===== src/rtl/apb_master_arbiter.sv =====
// Two-requester APB master: round-robin arbitration in IDLE, then a standard
// SETUP/ACCESS transfer with a bounded wait for pready. Completion is reported
// as a one-cycle one-hot done pulse, qualified by err for timeouts and
// illegal slave selects.
module apb_master_arbiter #(
    parameter int TIMEOUT = 15
) (
    input  logic        pclk,
    input  logic        Reset,
    input  logic        req0_valid,
    input  logic        req1_valid,
    input  logic        req0_write,
    input  logic        req1_write,
    input  logic [1:0]  req0_sel,
    input  logic [1:0]  req1_sel,
    input  logic [4:0]  req0_addr,
    input  logic [4:0]  req1_addr,
    input  logic [31:0] req0_wdata,
    input  logic [31:0] req1_wdata,
    output logic [1:0]  done,
    output logic [31:0] rdata,
    output logic        err,
    output logic        busy,
    output logic [1:0]  psel,
    output logic        penable,
    output logic        pwrite,
    output logic [4:0]  paddr,
    output logic [31:0] pwdata,
    input  logic [31:0] prdata,
    input  logic        pready
);

    localparam int CW = $clog2(TIMEOUT + 1);
    // The edge on which the counter would reach TIMEOUT ends the transfer,
    // so a stuck slave sees exactly TIMEOUT ACCESS cycles.
    localparam logic [CW-1:0] LAST_WAIT = CW'(TIMEOUT - 1);

    typedef enum logic [1:0] {
        IDLE,
        SETUP,
        ACCESS
    } state_t;

    state_t         state;
    state_t         state_next;

    logic           prio1;      // 1: requester 1 wins the next tie
    logic           grant_q;    // requester owning the current transfer
    logic           wr_q;
    logic [1:0]     sel_q;
    logic [4:0]     addr_q;
    logic [31:0]    wdata_q;
    logic [CW-1:0]  wait_cnt;

    logic           pick;
    logic           pick_write;
    logic [1:0]     pick_sel;
    logic [4:0]     pick_addr;
    logic [31:0]    pick_wdata;
    logic           start;
    logic           reject;
    logic           finish_ok;
    logic           finish_to;

    // Arbitration choice, next-state and transfer event decode.
    always_comb begin
        state_next = state;
        start      = 1'b0;
        reject     = 1'b0;
        finish_ok  = 1'b0;
        finish_to  = 1'b0;
        pick       = (req0_valid && req1_valid) ? prio1 : req1_valid;
        pick_write = pick ? req1_write : req0_write;
        pick_sel   = pick ? req1_sel   : req0_sel;
        pick_addr  = pick ? req1_addr  : req0_addr;
        pick_wdata = pick ? req1_wdata : req0_wdata;
        case (state)
            IDLE: begin
                // Valid is ignored while the previous done pulse is showing.
                if ((req0_valid || req1_valid) && (done == 2'b00)) begin
                    if ((pick_sel == 2'b01) || (pick_sel == 2'b10)) begin
                        start      = 1'b1;
                        state_next = SETUP;
                    end else begin
                        reject = 1'b1;
                    end
                end
            end
            SETUP: begin
                state_next = ACCESS;
            end
            ACCESS: begin
                if (pready) begin
                    finish_ok  = 1'b1;
                    state_next = IDLE;
                end else if (wait_cnt == LAST_WAIT) begin
                    finish_to  = 1'b1;
                    state_next = IDLE;
                end
            end
            default: begin
                state_next = IDLE;
            end
        endcase
    end

    // FSM state register.
    always_ff @(posedge pclk) begin
        if (!Reset) begin
            state <= IDLE;
        end else begin
            state <= state_next;
        end
    end

    // Round-robin pointer, grant owner and latched request fields.
    always_ff @(posedge pclk) begin
        if (!Reset) begin
            prio1   <= 1'b0;
            grant_q <= 1'b0;
            wr_q    <= 1'b0;
            sel_q   <= '0;
            addr_q  <= '0;
            wdata_q <= '0;
        end else begin
            if (start || reject) begin
                grant_q <= pick;
                prio1   <= ~pick;
            end
            if (start) begin
                wr_q    <= pick_write;
                sel_q   <= pick_sel;
                addr_q  <= pick_addr;
                wdata_q <= pick_wdata;
            end
        end
    end

    // Wait counter: cleared while in SETUP, counts ACCESS cycles with pready low.
    always_ff @(posedge pclk) begin
        if (!Reset) begin
            wait_cnt <= '0;
        end else if (state == SETUP) begin
            wait_cnt <= '0;
        end else if ((state == ACCESS) && !pready) begin
            wait_cnt <= wait_cnt + 1'b1;
        end
    end

    // Completion pulse, error qualifier and read data capture.
    always_ff @(posedge pclk) begin
        if (!Reset) begin
            done  <= '0;
            err   <= 1'b0;
            rdata <= '0;
        end else begin
            done <= '0;
            err  <= 1'b0;
            if (reject) begin
                done <= {pick, ~pick};
                err  <= 1'b1;
            end else if (finish_ok) begin
                done <= {grant_q, ~grant_q};
                if (!wr_q) begin
                    rdata <= prdata;
                end
            end else if (finish_to) begin
                done <= {grant_q, ~grant_q};
                err  <= 1'b1;
            end
        end
    end

    assign busy    = (state != IDLE);
    assign psel    = (state != IDLE) ? sel_q : '0;
    assign penable = (state == ACCESS);
    assign pwrite  = wr_q;
    assign paddr   = addr_q;
    assign pwdata  = wdata_q;

endmodule


===== config.mk =====
export PLATFORM = asap7
export DESIGN_NAME = apb_master_arbiter
export DESIGN_NICKNAME = d
export VERILOG_FILES = /design/src/rtl/apb_master_arbiter.sv
export SDC_FILE = /design/constraint.sdc
export NUM_CORES = 1
export LEC_CHECK = 0
export ABC_AREA = 1
export BUFFER_PORTS_ARGS = -buffer_cell BUFx2_ASAP7_75t_R
export CORE_MARGIN = 1
export CORE_UTILIZATION = 55
export CORNER = BC
export DETAILED_ROUTE_END_ITERATION = 12
export PLACE_DENSITY = 0.95
export SLEW_MARGIN = 20
export SYNTH_ARGS = -nofsm -noshare
export SYNTH_HDL_FRONTEND = slang
export SYNTH_SLANG_ARGS = --single-unit
export TNS_END_PERCENT = 100

===== constraint.sdc =====
# times in ps, capacitances in fF
create_clock -name pclk -period 280 [get_ports pclk]
set_input_delay 42 -clock pclk [delete_from_list [all_inputs] [get_ports pclk]]
set_output_delay 42 -clock pclk [all_outputs]
set_load 1 [all_outputs]

* Yosys cells after proc, flatten, opt, wreduce, memory -nomap -nowiden
Cells that the tools add are included.
** Word-level totals
- Register bits :: 83
- Bits in latches :: 0
- Bits in writable memories :: 0
- ROM bits :: 0
- Memories :: 0
** Cells by class
- Add/sub/neg operators :: 1
- $mul :: 0
- Divide/modulo/power cells :: 0
- Order comparisons :: 0
- Equality and inequality tests :: 8
- Shift-type cells :: 0
- Multiplexer cells :: 28
- Bitwise operators :: 5
- Reduce and logical (&&, ||, !) cells :: 13
** Operators with widths (number)
- two-way mux 32 bit :: 1
- two-way mux 2 bit :: 9
- two-way mux 1 bit :: 16
- case mux 2 bit (3 select lines) :: 1
- AND reduction 3 bit :: 2
- two-way mux 5 bit :: 1
- NOT 1 bit :: 5
- adder 4 x 1 -> 4 bit, second input constant :: 1
- equality test 2 x 1 -> 1 bit, second input constant :: 2
- equality test 2 bit, second input constant :: 2
- equality test 4 bit, second input constant :: 1
- logical NOT 2 bit :: 2
- != test 2 bit, second input constant :: 2
- logical AND 1 bit :: 3
- logical OR 1 bit :: 3
- != test 3 x 1 -> 1 bit, second input constant :: 1
- nonzero test 2 bit :: 1
- OR reduction 2 bit :: 1
- logical NOT 1 bit :: 1

* Depth between registers and ports, before layout
Gate-level depths: netlist of run 1.
- Depth in word-level cells :: 10
- Gate-level depth with buffers :: 10
- Mapped depth without buffers :: 8

* Least setup slack after synthesis of run 1
Ideal clock, no wire load.
- Kind :: register to register
- From :: reg prio1
- To :: reg state[0]
- Arrival time :: 170.6 ps
- Setup slack :: 94.3 ps
- Stages on the path, launching flop included :: 8
- Period minus slack after synthesis :: 185.7 ps
- Cell sequence :: DFFHQNx1 > NAND2x2 > NAND3x1 > NAND2x1 > NAND2x2 > NOR2x2 > BUFx2 > OA21x2
** On the way
- Longest elaborated chain between the ends :: 6
** RTL lines
- start: declaration :: line 47 : logic prio1;
- start signal: assignment :: line 128 : prio1 <= ~pick;
- two-way mux 1 bit (*) :: line 72 : pick = (req0_valid && req1_valid) ? prio1 : req1_valid;
- two-way mux 2 bit (*) :: line 74 : pick_sel = pick ? req1_sel : req0_sel;
- equality test 2 x 1 -> 1 bit / equality test 2 bit (equally long branches) :: line 81 : if ((pick_sel == 2'b01) || (pick_sel == 2'b10)) begin
- logical OR 1 bit (*) :: line 81
- != test 2 bit (no line) (*)
- AND reduction 3 bit (no line) (*)
- end signal: assignment :: line 112 : state <= state_next;
- end: declaration :: line 44 : state_t state;
Every way passes the cells marked *; elsewhere a longest branch is shown, timed or not.
A chain may end at the register's enable or synchronous reset.

* Final worst setup path of run 1
- From :: reg prio1
- To :: reg sel_q[0]
** On the way
- Longest elaborated chain between the ends :: 7
** RTL lines
- two-way mux 1 bit (*) :: line 72
- two-way mux 2 bit (*) :: line 74
- equality test 2 x 1 -> 1 bit / equality test 2 bit (equally long branches) :: line 81
- logical OR 1 bit :: line 81
- two-way mux 1 bit :: line 81
- two-way mux 1 bit :: line 80 : if ((req0_valid || req1_valid) && (done == 2'b00)) begin
- two-way mux 1 bit :: line 77 : case (state)
- end signal: assignment :: line 132 : sel_q <= pick_sel;
- end: declaration :: line 50 : logic [1:0] sel_q;
Marked as above.

==> results of run 1 <==
==> kinds of logic (layout without fill, tap and decap cells) <==
| family | count (synthesis) | count (layout) | synth area share |
|---|---|---|---|
| AOI/OAI and AO/OA | 202 | 202 | 0.341 |
| xor gates and xnor gates | 1 | 1 | 0.00244 |
| DFF | 83 | 83 | 0.369 |
| and+or+nand+nor | 116 | 116 | 0.168 |
| buffers and inverters | 140 | 318 | 0.120 |
==> power groups by stage <==
stage	clock network (mW)	logic [mW]	registers, mW
CTS	0.472	0.455	0.543
global route	0.485	0.477	0.545
detailed placement	0	0.454	0.561
finish	0.470	0.455	0.543
global placement	0	0.446	0.561
floorplan	0	0.354	0.559
==> state kept, by name (all words and copies together), names as in the netlist <==
register,flops
sel_q,2
pwdata,32
err,1
rdata,32
pwrite,1
grant_q,1
paddr,5
state,2
done,2
prio1,1
wait_cnt,4
==> routing by layer <==
metal,vias up,global-route usage
M7,-,0
M2,2676,0.228
M5,0,0.0420
M1,2127,-
M4,93,0.0469
M3,396,0.213
M6,0,0
==> worst max-delay path by stage <==
stage	startpoint	cells after the start	end	slack, ps
after floorplan	prio1$_SDFFE_PN0P_	7	state[0]$_SDFFE_PN0P_	94
after global placement	req1_valid	8	done[0]$_SDFF_PN0_	21
after detailed placement	req1_valid	8	done[0]$_SDFF_PN0_	16
after CTS	state[1]$_SDFFE_PN0P_	7	done[0]$_SDFF_PN0_	44
after global routing	prio1$_SDFFE_PN0P_	9	sel_q[0]$_SDFFE_PN0P_	37
final	prio1$_SDFFE_PN0P_	9	sel_q[0]$_SDFFE_PN0P_	44
==> layout by cell type (no fill, tap or decap), types with 2 or more instances in the layout <==
| cell type | n |
|---|---|
| NAND3x1 | 6 |
| INVx2 | 2 |
| BUFx4 | 9 |
| AO21x1 | 39 |
| DFFHQNx1 | 83 |
| OA211x2 | 34 |
| NAND2x2 | 4 |
| INVx1 | 93 |
| AOI21x1 | 47 |
| AND2x2 | 2 |
| BUFx24 | 4 |
| NAND2x1 | 51 |
| BUFx6f | 7 |
| AND3x1 | 41 |
| OAI21x1 | 80 |
| NOR2x1 | 5 |
| BUFx3 | 6 |
| OA21x2 | 2 |
| BUFx2 | 193 |
==> area by class of cell <==
class	count	area, um2
Multi-Input combinational cell	319	33.7
Sequential cell	83	24.2
Tap cell	80	2.33
Clock buffer	14	2.90
Fill cell	541	33.8
Timing Repair Buffer	206	15.6
Clock inverter	2	0.423
Inverter	96	4.26
==> critical path: cells and delay by family, from the launching register on <==
family                 cells  cell delay (ps)
buffers and inverters      2               46
flip-flops                 1               48
AND/OR/NAND/NOR            5              106
AO/OA/AOI/OAI              2               20
==> stage by stage <==
stage	std cells	instance area, um2	setup slack, ps	utilization	hold WS (ps)
global route	800	83.5	37.5	0.712	9.05
global placement	784	80.1	21.0	0.684	43.3
floorplan	542	65.6	94.3	-	43.6
detailed placement	784	80.1	15.8	0.684	43.8
CTS	800	83.5	43.7	0.712	10.6
finish	800	83.5	44.4	0.712	11.7
==> cell usage after synthesis <==
master / count / area, um2
INVx1: 94 / 4.11
INVx3: 1 / 0.0729
OA21x2: 2 / 0.204
AND4x1: 1 / 0.102
NAND3x1: 6 / 0.962
OAI21x1: 80 / 9.33
AND2x2: 2 / 0.175
AOI21x1: 47 / 5.48
BUFx6f: 4 / 0.583
OR5x1: 1 / 0.117
OA211x2: 34 / 3.97
BUFx3: 5 / 0.437
BUFx2: 34 / 2.48
NOR3x1: 1 / 0.160
OR4x1: 2 / 0.204
NAND2x1: 51 / 4.46
DFFHQNx1: 83 / 24.2
NOR2x2: 1 / 0.146
INVx2: 1 / 0.0583
NOR2x1: 5 / 0.437
AO21x1: 39 / 3.41
BUFx4f: 1 / 0.117
XOR2x2: 1 / 0.160
OR2x2: 1 / 0.0875
NAND2x2: 4 / 0.583
AND3x1: 41 / 3.59
==> impl_metrics.tcl, run 1 <==
set metrics [dict create \
    status "complete, no violations" \
    grt_pass1_vias 5234 \
    synth.cell_area_um2 65.6 \
    startpoint_type "register" \
    cts_tree "built" \
    htreeDepth 3 \
    holdPathStages 2 \
    slew_headroom 0.526 \
    final_layout_size_suffix_gt1_frac 0.378 \
    gp_congestion 0.577 \
    routed-wl-m3_um 674 \
    post_drt_wl_per_cell_um 1.82 \
    die-area_um2 167 \
    syn_to_final_growth_pct 27.1 \
    dr_total_vias 5292 \
    port_buffers 193 \
    finalSetupViolations 0 \
    grt_max_degree 65 \
    ioPinCount 194 \
    cts_root_buf "BUFx4" \
    synth_area_per_cell_um2 0.121 \
    synth-seq-cells 83 \
    clkTransAtPathRegs_ps 21 \
    finalPower_mw 1.47 \
    cts_setup_buffers 0 \
    crit_fanout 13 \
    m4WireLength_um 210 \
    worst_pin_slew_ps 152 \
    cp-end-kind "register" \
    vdd_drop_max_mv 13.8 \
    track_usage 0.108 \
    nets 832 \
    core.rowCount 40 \
    cts_sinks 83 \
    viasPerCell 6.62 \
    drt_iter0_drc 66 \
    holdPathEnd "rdata[9]$_SDFFE_PN0P_" \
    ys_warn_count 1 \
    coreArea_um2 117 \
    max_cap_violations 0 \
    cp_slowest_stage_delay_ps 48 \
    min_period_ps 236 \
    reg2reg_slack_ps 44 \
    clock_skew_ps 2.89 \
    synth_nets 659 \
    pwr-share-seq 0.370 \
    min_path_type "in -> reg" \
    clock_latency_ps 48 \
    reg2regPathDepth 9 \
    p_int_mw 1.00 \
    cts.repair.resized 0 \
    overflow 0 \
    worstPathCellList "AND2x2, OAI21x1, NAND2x1, NAND2x2, NOR2x2, BUFx3, INVx2, NAND2x1, AOI21x1" \
    crit_required_ps 316 \
    num_antenna_cells 0 \
    power.switching_mw 0.466 \
    syn_inst 542 \
    arrival_ps 271 \
    drv_slew 0 \
    place_hpwl_mm 1.15 \
    drc 0 \
    slowest_stage "DFFHQNx1" \
    reg2reg_from "prio1$_SDFFE_PN0P_" \
    power.density_nw_per_um2 17600 \
    dr.pass1.iters 3 \
    fp.dieW_um 12.9 \
    synth_cell_types 26 \
    initial_utilization 0.560 \
    cp_common_cell "NAND2x1" \
    finalSetupTns_ps 0 \
    hold_violations 0 \
    crit_type "reg -> reg" \
    drtAntennaViolNets 0 \
    die_height_um 12.9 \
    cts_made_buffers 9 \
    wl_m2_um 490 \
    postCtsHoldBufs 0 \
    grt_pass1_wl_mm 2.37 \
    power.leakage_nw 51.4 \
    combPwrFrac 0.310 \
    fmax_mhz 4240 \
    swShare 0.318 \
    routed.top_layer "M5" \
    rsz0062_at_grt "false" \
    seq_area_frac_synth 0.369 \
    routed_wl_mm 1.46 \
    clockPowerShare 0.320 \
    min-delay-start "prdata[9]" \
    timing.rr.end "sel_q[0]$_SDFFE_PN0P_" \
    clk_path_buf_depth 2 \
    fin_crit_sh 0.842 \
]
Note: power is estimated with default switching activity, not from simulation.
==> run 2: changes to the inputs <==
- ABC_AREA: 1 -> 0
- CORE_UTILIZATION: 55 -> 46
- PLACE_DENSITY: 0.95 -> 0.87
- clock period: 280 -> 198 ps (I/O delays scaled with it)
==> impl_metrics.tcl, run 2 <==
set metrics [dict create \
    gp_congestion 0.586 \
    dr_total_vias 5316 \
    hold_violations 0 \
    rsz0062_at_grt "false" \
    reg2reg_from "prio1$_SDFFE_PN0P_" \
    cp-end-kind "register" \
    cp_slowest_stage_delay_ps 45 \
    cts_setup_buffers 0 \
    dp.cells 738 \
    die-area_um2 194 \
    clkTransAtPathRegs_ps 18 \
    worst_slack_ps 8.03 \
    ys_warn_count 1 \
    worst_pin_slew_ps 82.6 \
    coreArea_um2 138 \
    instances_no_fill 786 \
    die_height_um 13.9 \
    finalSetupViolations 0 \
    vdd_drop_max_mv 7.58 \
    clock_latency_ps 48 \
    overflow 0 \
    design_area_um2 84.5 \
    arrival_ps 230 \
    initial_utilization 0.474 \
    port_buffers 193 \
    post_drt_wl_per_cell_um 1.97 \
    status "complete, no violations" \
    viasPerCell 6.76 \
    synth_nets 603 \
    final_layout_size_suffix_gt1_frac 0.620 \
    min-delay-start "req0_valid" \
    reg2reg_slack_ps 8 \
    synth_area_leader_cell "DFFHQNx1" \
    place_area_um2 80.2 \
    syn_to_final_growth_pct 29.3 \
    fin_crit_sh 0.959 \
    clock_skew_ps 2.67 \
    drt_iter0_drc 88 \
    grt_pass1_wl_mm 2.44 \
    min_path_type "in -> reg" \
    num_antenna_cells 0 \
    finalSetupTns_ps 0 \
    power.leakage_nw 49.3 \
    final_core_util 0.613 \
    place_hpwl_mm 1.17 \
    drc 0 \
    track_usage 0.0966 \
    fp.dieW_um 13.9 \
    synthArstFlopShare 0 \
    slowest_stage "DFFHQNx1" \
    dpl_worst_slack_ps 10.9 \
    ioPinCount 194 \
    nets 812 \
    m2_usage 0.206 \
    layout.cells.most_common "BUFx2" \
    synth_commonest_cells "DFFHQNx1, INVx1, OA211x2" \
    slew_headroom 0.742 \
    crit_fanout 38 \
    htreeDepth 3 \
    syn_inst 486 \
    synth-seq-cells 83 \
    crit_required_ps 238 \
    power.density_nw_per_um2 23000 \
    worstPathCellList "AND2x2, OR3x1, NAND3x2, BUFx6f, OA211x2" \
    cts_sinks 83 \
    seq_area_frac_synth 0.370 \
    startpoint "prio1$_SDFFE_PN0P_" \
    startpoint_type "register" \
    grt_max_degree 41 \
    synth_area_leaders "DFFHQNx1, AO31x2, OA211x2" \
    top_usage_layer "M2" \
    routed_wl_mm 1.55 \
    dr.pass1.iters 5 \
    finalPower_mw 1.95 \
    drtAntennaViolNets 0 \
    drv_slew 0 \
    cts_root_buf "BUFx4" \
    m3_usage 0.180 \
    clk_path_buf_depth 2 \
    max_cap_violations 0 \
    synth.cell_area_um2 65.4 \
    synth_top_flop_cell "DFFHQNx1" \
    mostFrequentLayoutCells "BUFx2, DFFHQNx1, INVx1, OA211x2, OA21x2" \
    yosysMostFrequentCell "DFFHQNx1" \
    grt_pass1_vias 5122 \
    holdWs_ps 11.7 \
    grt.m4_usage 0.0515 \
    cts_made_buffers 9 \
    fmax_mhz 5260 \
    crit_type "reg -> reg" \
    min_period_ps 190 \
    cts_tree "built" \
    core.rowCount 43 \
    synth_top_area_frac 0.370 \
    cts.repair.resized 0 \
    synth_cell_types 29 \
    synth_area_per_cell_um2 0.135 \
]
==> run 2: changes by cell type in the layout (fill, tap and decap cells not counted), sizes merged, moves of 12 or more <==
| cell | previous run | this run |
|---|---|---|
| AOI21 | 47 | 3 |
| AND3 | 41 | 5 |
| OA21 | 2 | 44 |
| AO31 | 0 | 38 |
| OAI21 | 80 | 2 |
| NAND2 | 55 | 35 |
| INV | 97 | 85 |
| BUF | 220 | 261 |
| OA211 | 34 | 72 |
==> run 2: power by group <==
group          internal (mW)  total (mW)  switching (mW)
Clock                  0.245       0.465           0.219
Sequential             0.752       0.782          0.0300
Combinational          0.384       0.700           0.316
==> run 2: layout make-up <==
class | count | area, um2
fillers | 658 | 53.4
multi-input cells | 271 | 33.2
flip-flops and latches | 83 | 24.2
repair buffers | 247 | 18.9
inverters | 83 | 3.65
well taps | 86 | 2.51
clock buffers | 14 | 1.90
clock inverters | 2 | 0.146
==> run 2: metal layers <==
| metal | up-vias | wire length [um] |
|---|---|---|
| M7 | - | 0 |
| M6 | 0 | 0 |
| M5 | 0 | 80 |
| M4 | 96 | 230 |
| M3 | 418 | 684 |
| M2 | 2707 | 557 |
| M1 | 2095 | - |
==> run 2: what timing repair did <==
item                                    4_1_cts  5_1_grt
endpoints found under the setup margin        0        0
hold endpoints to repair                     28        4
hold buffers                                 28        4
==> run 2: critical path, delay by kind of cell (launching register included) <==
family                 cells  cell delay [ps]
AO/OA/AOI/OAI              1               30
buffers and inverters      1               19
flip-flops                 1               45
AND/OR/NAND/NOR            3               69
==> run 2: cell families (layout without fill, tap and decap cells) <==
| group | count (synthesis) | count (layout) | share of synthesized area |
|---|---|---|---|
| flip-flops | 83 | 83 | 0.370 |
| buffers and inverters | 132 | 346 | 0.122 |
| XOR/XNOR | 4 | 4 | 0.00981 |
| AO/OA/AOI/OAI | 206 | 206 | 0.411 |
| AND/OR/NAND/NOR | 61 | 61 | 0.0867 |
==> run 2: final timing paths <==
check / end / cells past startpoint
worst max-delay path: paddr[1]$_SDFFE_PN0P_ / 5
worst max register to register: paddr[1]$_SDFFE_PN0P_ / 5
worst min-delay path: prio1$_SDFFE_PN0P_ / 3
worst min register to register: done[0]$_SDFF_PN0_ / 1
==> run 3: changes to the inputs <==
- ABC_AREA: 0 -> 1
- CORE_MARGIN: 1 -> not set
- PLACE_DENSITY: 0.87 -> 0.86
==> impl_metrics.tcl, run 3 (synthesis results as in run 1) <==
set metrics [dict create \
    cts_made_buffers 9 \
    core.rowCount 43 \
    clock_latency_ps 48 \
    cts_tree "built" \
    instances_no_fill 856 \
    routed_wl_mm 1.58 \
    dr_total_vias 5576 \
    rsz0062_at_grt "true" \
    final_core_util 0.637 \
    max_cap_violations 0 \
    viasPerCell 6.51 \
    clock_skew_ps 3.15 \
    dr.pass1.iters 4 \
    ioPinCount 194 \
    finalSetupViolations 0 \
    arrival_ps 230 \
    fp.dieW_um 13.9 \
    cp-end-kind "register" \
    syn_to_final_growth_pct 33.9 \
    layout.cells.most_common "BUFx2" \
    startpoint_type "register" \
    die_height_um 13.9 \
    post_drt_wl_per_cell_um 1.85 \
    min_period_ps 195 \
    track_usage 0.0992 \
    clk_path_buf_depth 2 \
    power.density_nw_per_um2 23600 \
    die-area_um2 194 \
    dp.cells 805 \
    grt_pass1_vias 5494 \
    worst_pin_slew_ps 67.2 \
    min_path_type "in -> reg" \
    clkTransAtPathRegs_ps 21 \
    power.leakage_nw 54.9 \
    grt_pass1_wl_mm 2.53 \
    hold_violations 0 \
    drt_iter0_drc 101 \
    cts_sinks 83 \
    initial_utilization 0.476 \
    coreArea_um2 138 \
    worstPathCellList "NAND2x2, NAND3x1, NAND2x1, XOR2x2, BUFx12f, OAI21x1, AOI21x1" \
    finalPower_mw 2.07 \
    drtAntennaViolNets 0 \
    path_buf_inv 1 \
    holdWs_ps 4.74 \
    num_antenna_cells 0 \
    overflow 0 \
    final_layout_size_suffix_gt1_frac 0.422 \
    drv_slew 0 \
    port_buffers 193 \
    crit_fanout 21 \
    cp_slowest_stage_delay_ps 49 \
    vdd_drop_max_mv 8.25 \
    cts_root_buf "BUFx4" \
    fillers 645 \
    slowest_stage "DFFHQNx1" \
    htreeDepth 3 \
    finalSetupTns_ps 0 \
    crit_required_ps 233 \
    fmax_mhz 5130 \
    mostFrequentLayoutCells "BUFx2, INVx1, DFFHQNx1, OAI21x1, NAND2x1" \
    status "complete, no violations" \
    crit_type "reg -> reg" \
    fin_crit_sh 0.985 \
    slew_headroom 0.790 \
    grt_max_degree 35 \
    place_hpwl_mm 1.22 \
    cp_top_family "flip-flops" \
    drc 0 \
    nets 882 \
    gp_congestion 0.591 \
]
==> run 3: cell types whose count changed in the layout (fill, tap and decap cells not counted), sizes merged, moves of 4 or more <==
| cell | delta |
|---|---|
| AND2 | -5 |
| AND3 | +36 |
| AO31 | -38 |
| AOI21 | +44 |
| BUF | +8 |
| INV | +13 |
| NAND2 | +20 |
| NAND3 | +5 |
| NOR2 | +4 |
| OA21 | -42 |
| OA211 | -38 |
| OAI21 | +78 |
==> run 3: path summary, 6_finish.rpt <==
check                       start                 endpoint  slack, ps  cells after the start
max reg2reg    prio1$_SDFFE_PN0P_  pwdata[23]$_SDFFE_PN0P_          3                      7
min                req0_wdata[18]  pwdata[18]$_SDFFE_PN0P_          5                      4
min reg2reg  grant_q$_SDFFE_PN0P_       done[0]$_SDFF_PN0_         43                      2
max            prio1$_SDFFE_PN0P_  pwdata[23]$_SDFFE_PN0P_          3                      7
==> run 3: layer usage <==
layer	share of wire	routed length (um)	global-route usage	up-vias
M6	0	0	0	0
M7	0	0	0	-
M5	0.061	97	0.0445	0
M3	0.45	712	0.182	407
M4	0.14	215	0.0445	103
M1	-	-	-	2227
M2	0.35	558	0.218	2839
==> run 3: cell type report <==
| class | instances | area (um2) | area share |
|---|---|---|---|
| clock buffers | 13 | 2.46 | 0.0280 |
| clock inverters | 3 | 0.510 | 0.00581 |
| inverters | 96 | 4.27 | 0.0486 |
| multi-input cells | 319 | 33.9 | 0.386 |
| flip-flops and latches | 83 | 24.2 | 0.275 |
| well taps | 86 | 2.51 | 0.0285 |
| repair buffers | 256 | 20.0 | 0.228 |
==> run 3: worst min-delay path: stages <==
cell	delay, ps
BUFx2	10
AO21x1	15
OAI21x1	5
AOI21x1	6
==> run 3: through the flow <==
stage / cell area, um2 / worst slack, ps
2_1_floorplan: 65.6 / 12.3
3_3_place_gp: 81.9 / 6.80
3_5_place_dp: 81.9 / 3.53
4_1_cts: 87.2 / 0.788
5_1_grt: 87.9 / -3.85
6_report: 87.9 / 2.88
==> run 3: repair_timing <==
item                                    4_1_cts  5_1_grt
endpoints found under the setup margin        1       38
gates resized for setup                       1        9
pin swaps                                     0        5
hold endpoints to repair                     32        0
gates cloned                                  0        1
setup buffers                                 0        2
hold buffers                                 32        0
==> run 3: power breakdown <==
part           leakage [nW]  switching [mW]  internal [mW]
registers              13.6          0.0305          0.736
clock network          2.52           0.248          0.356
logic                  38.8           0.399          0.302
total                  54.9           0.677           1.39
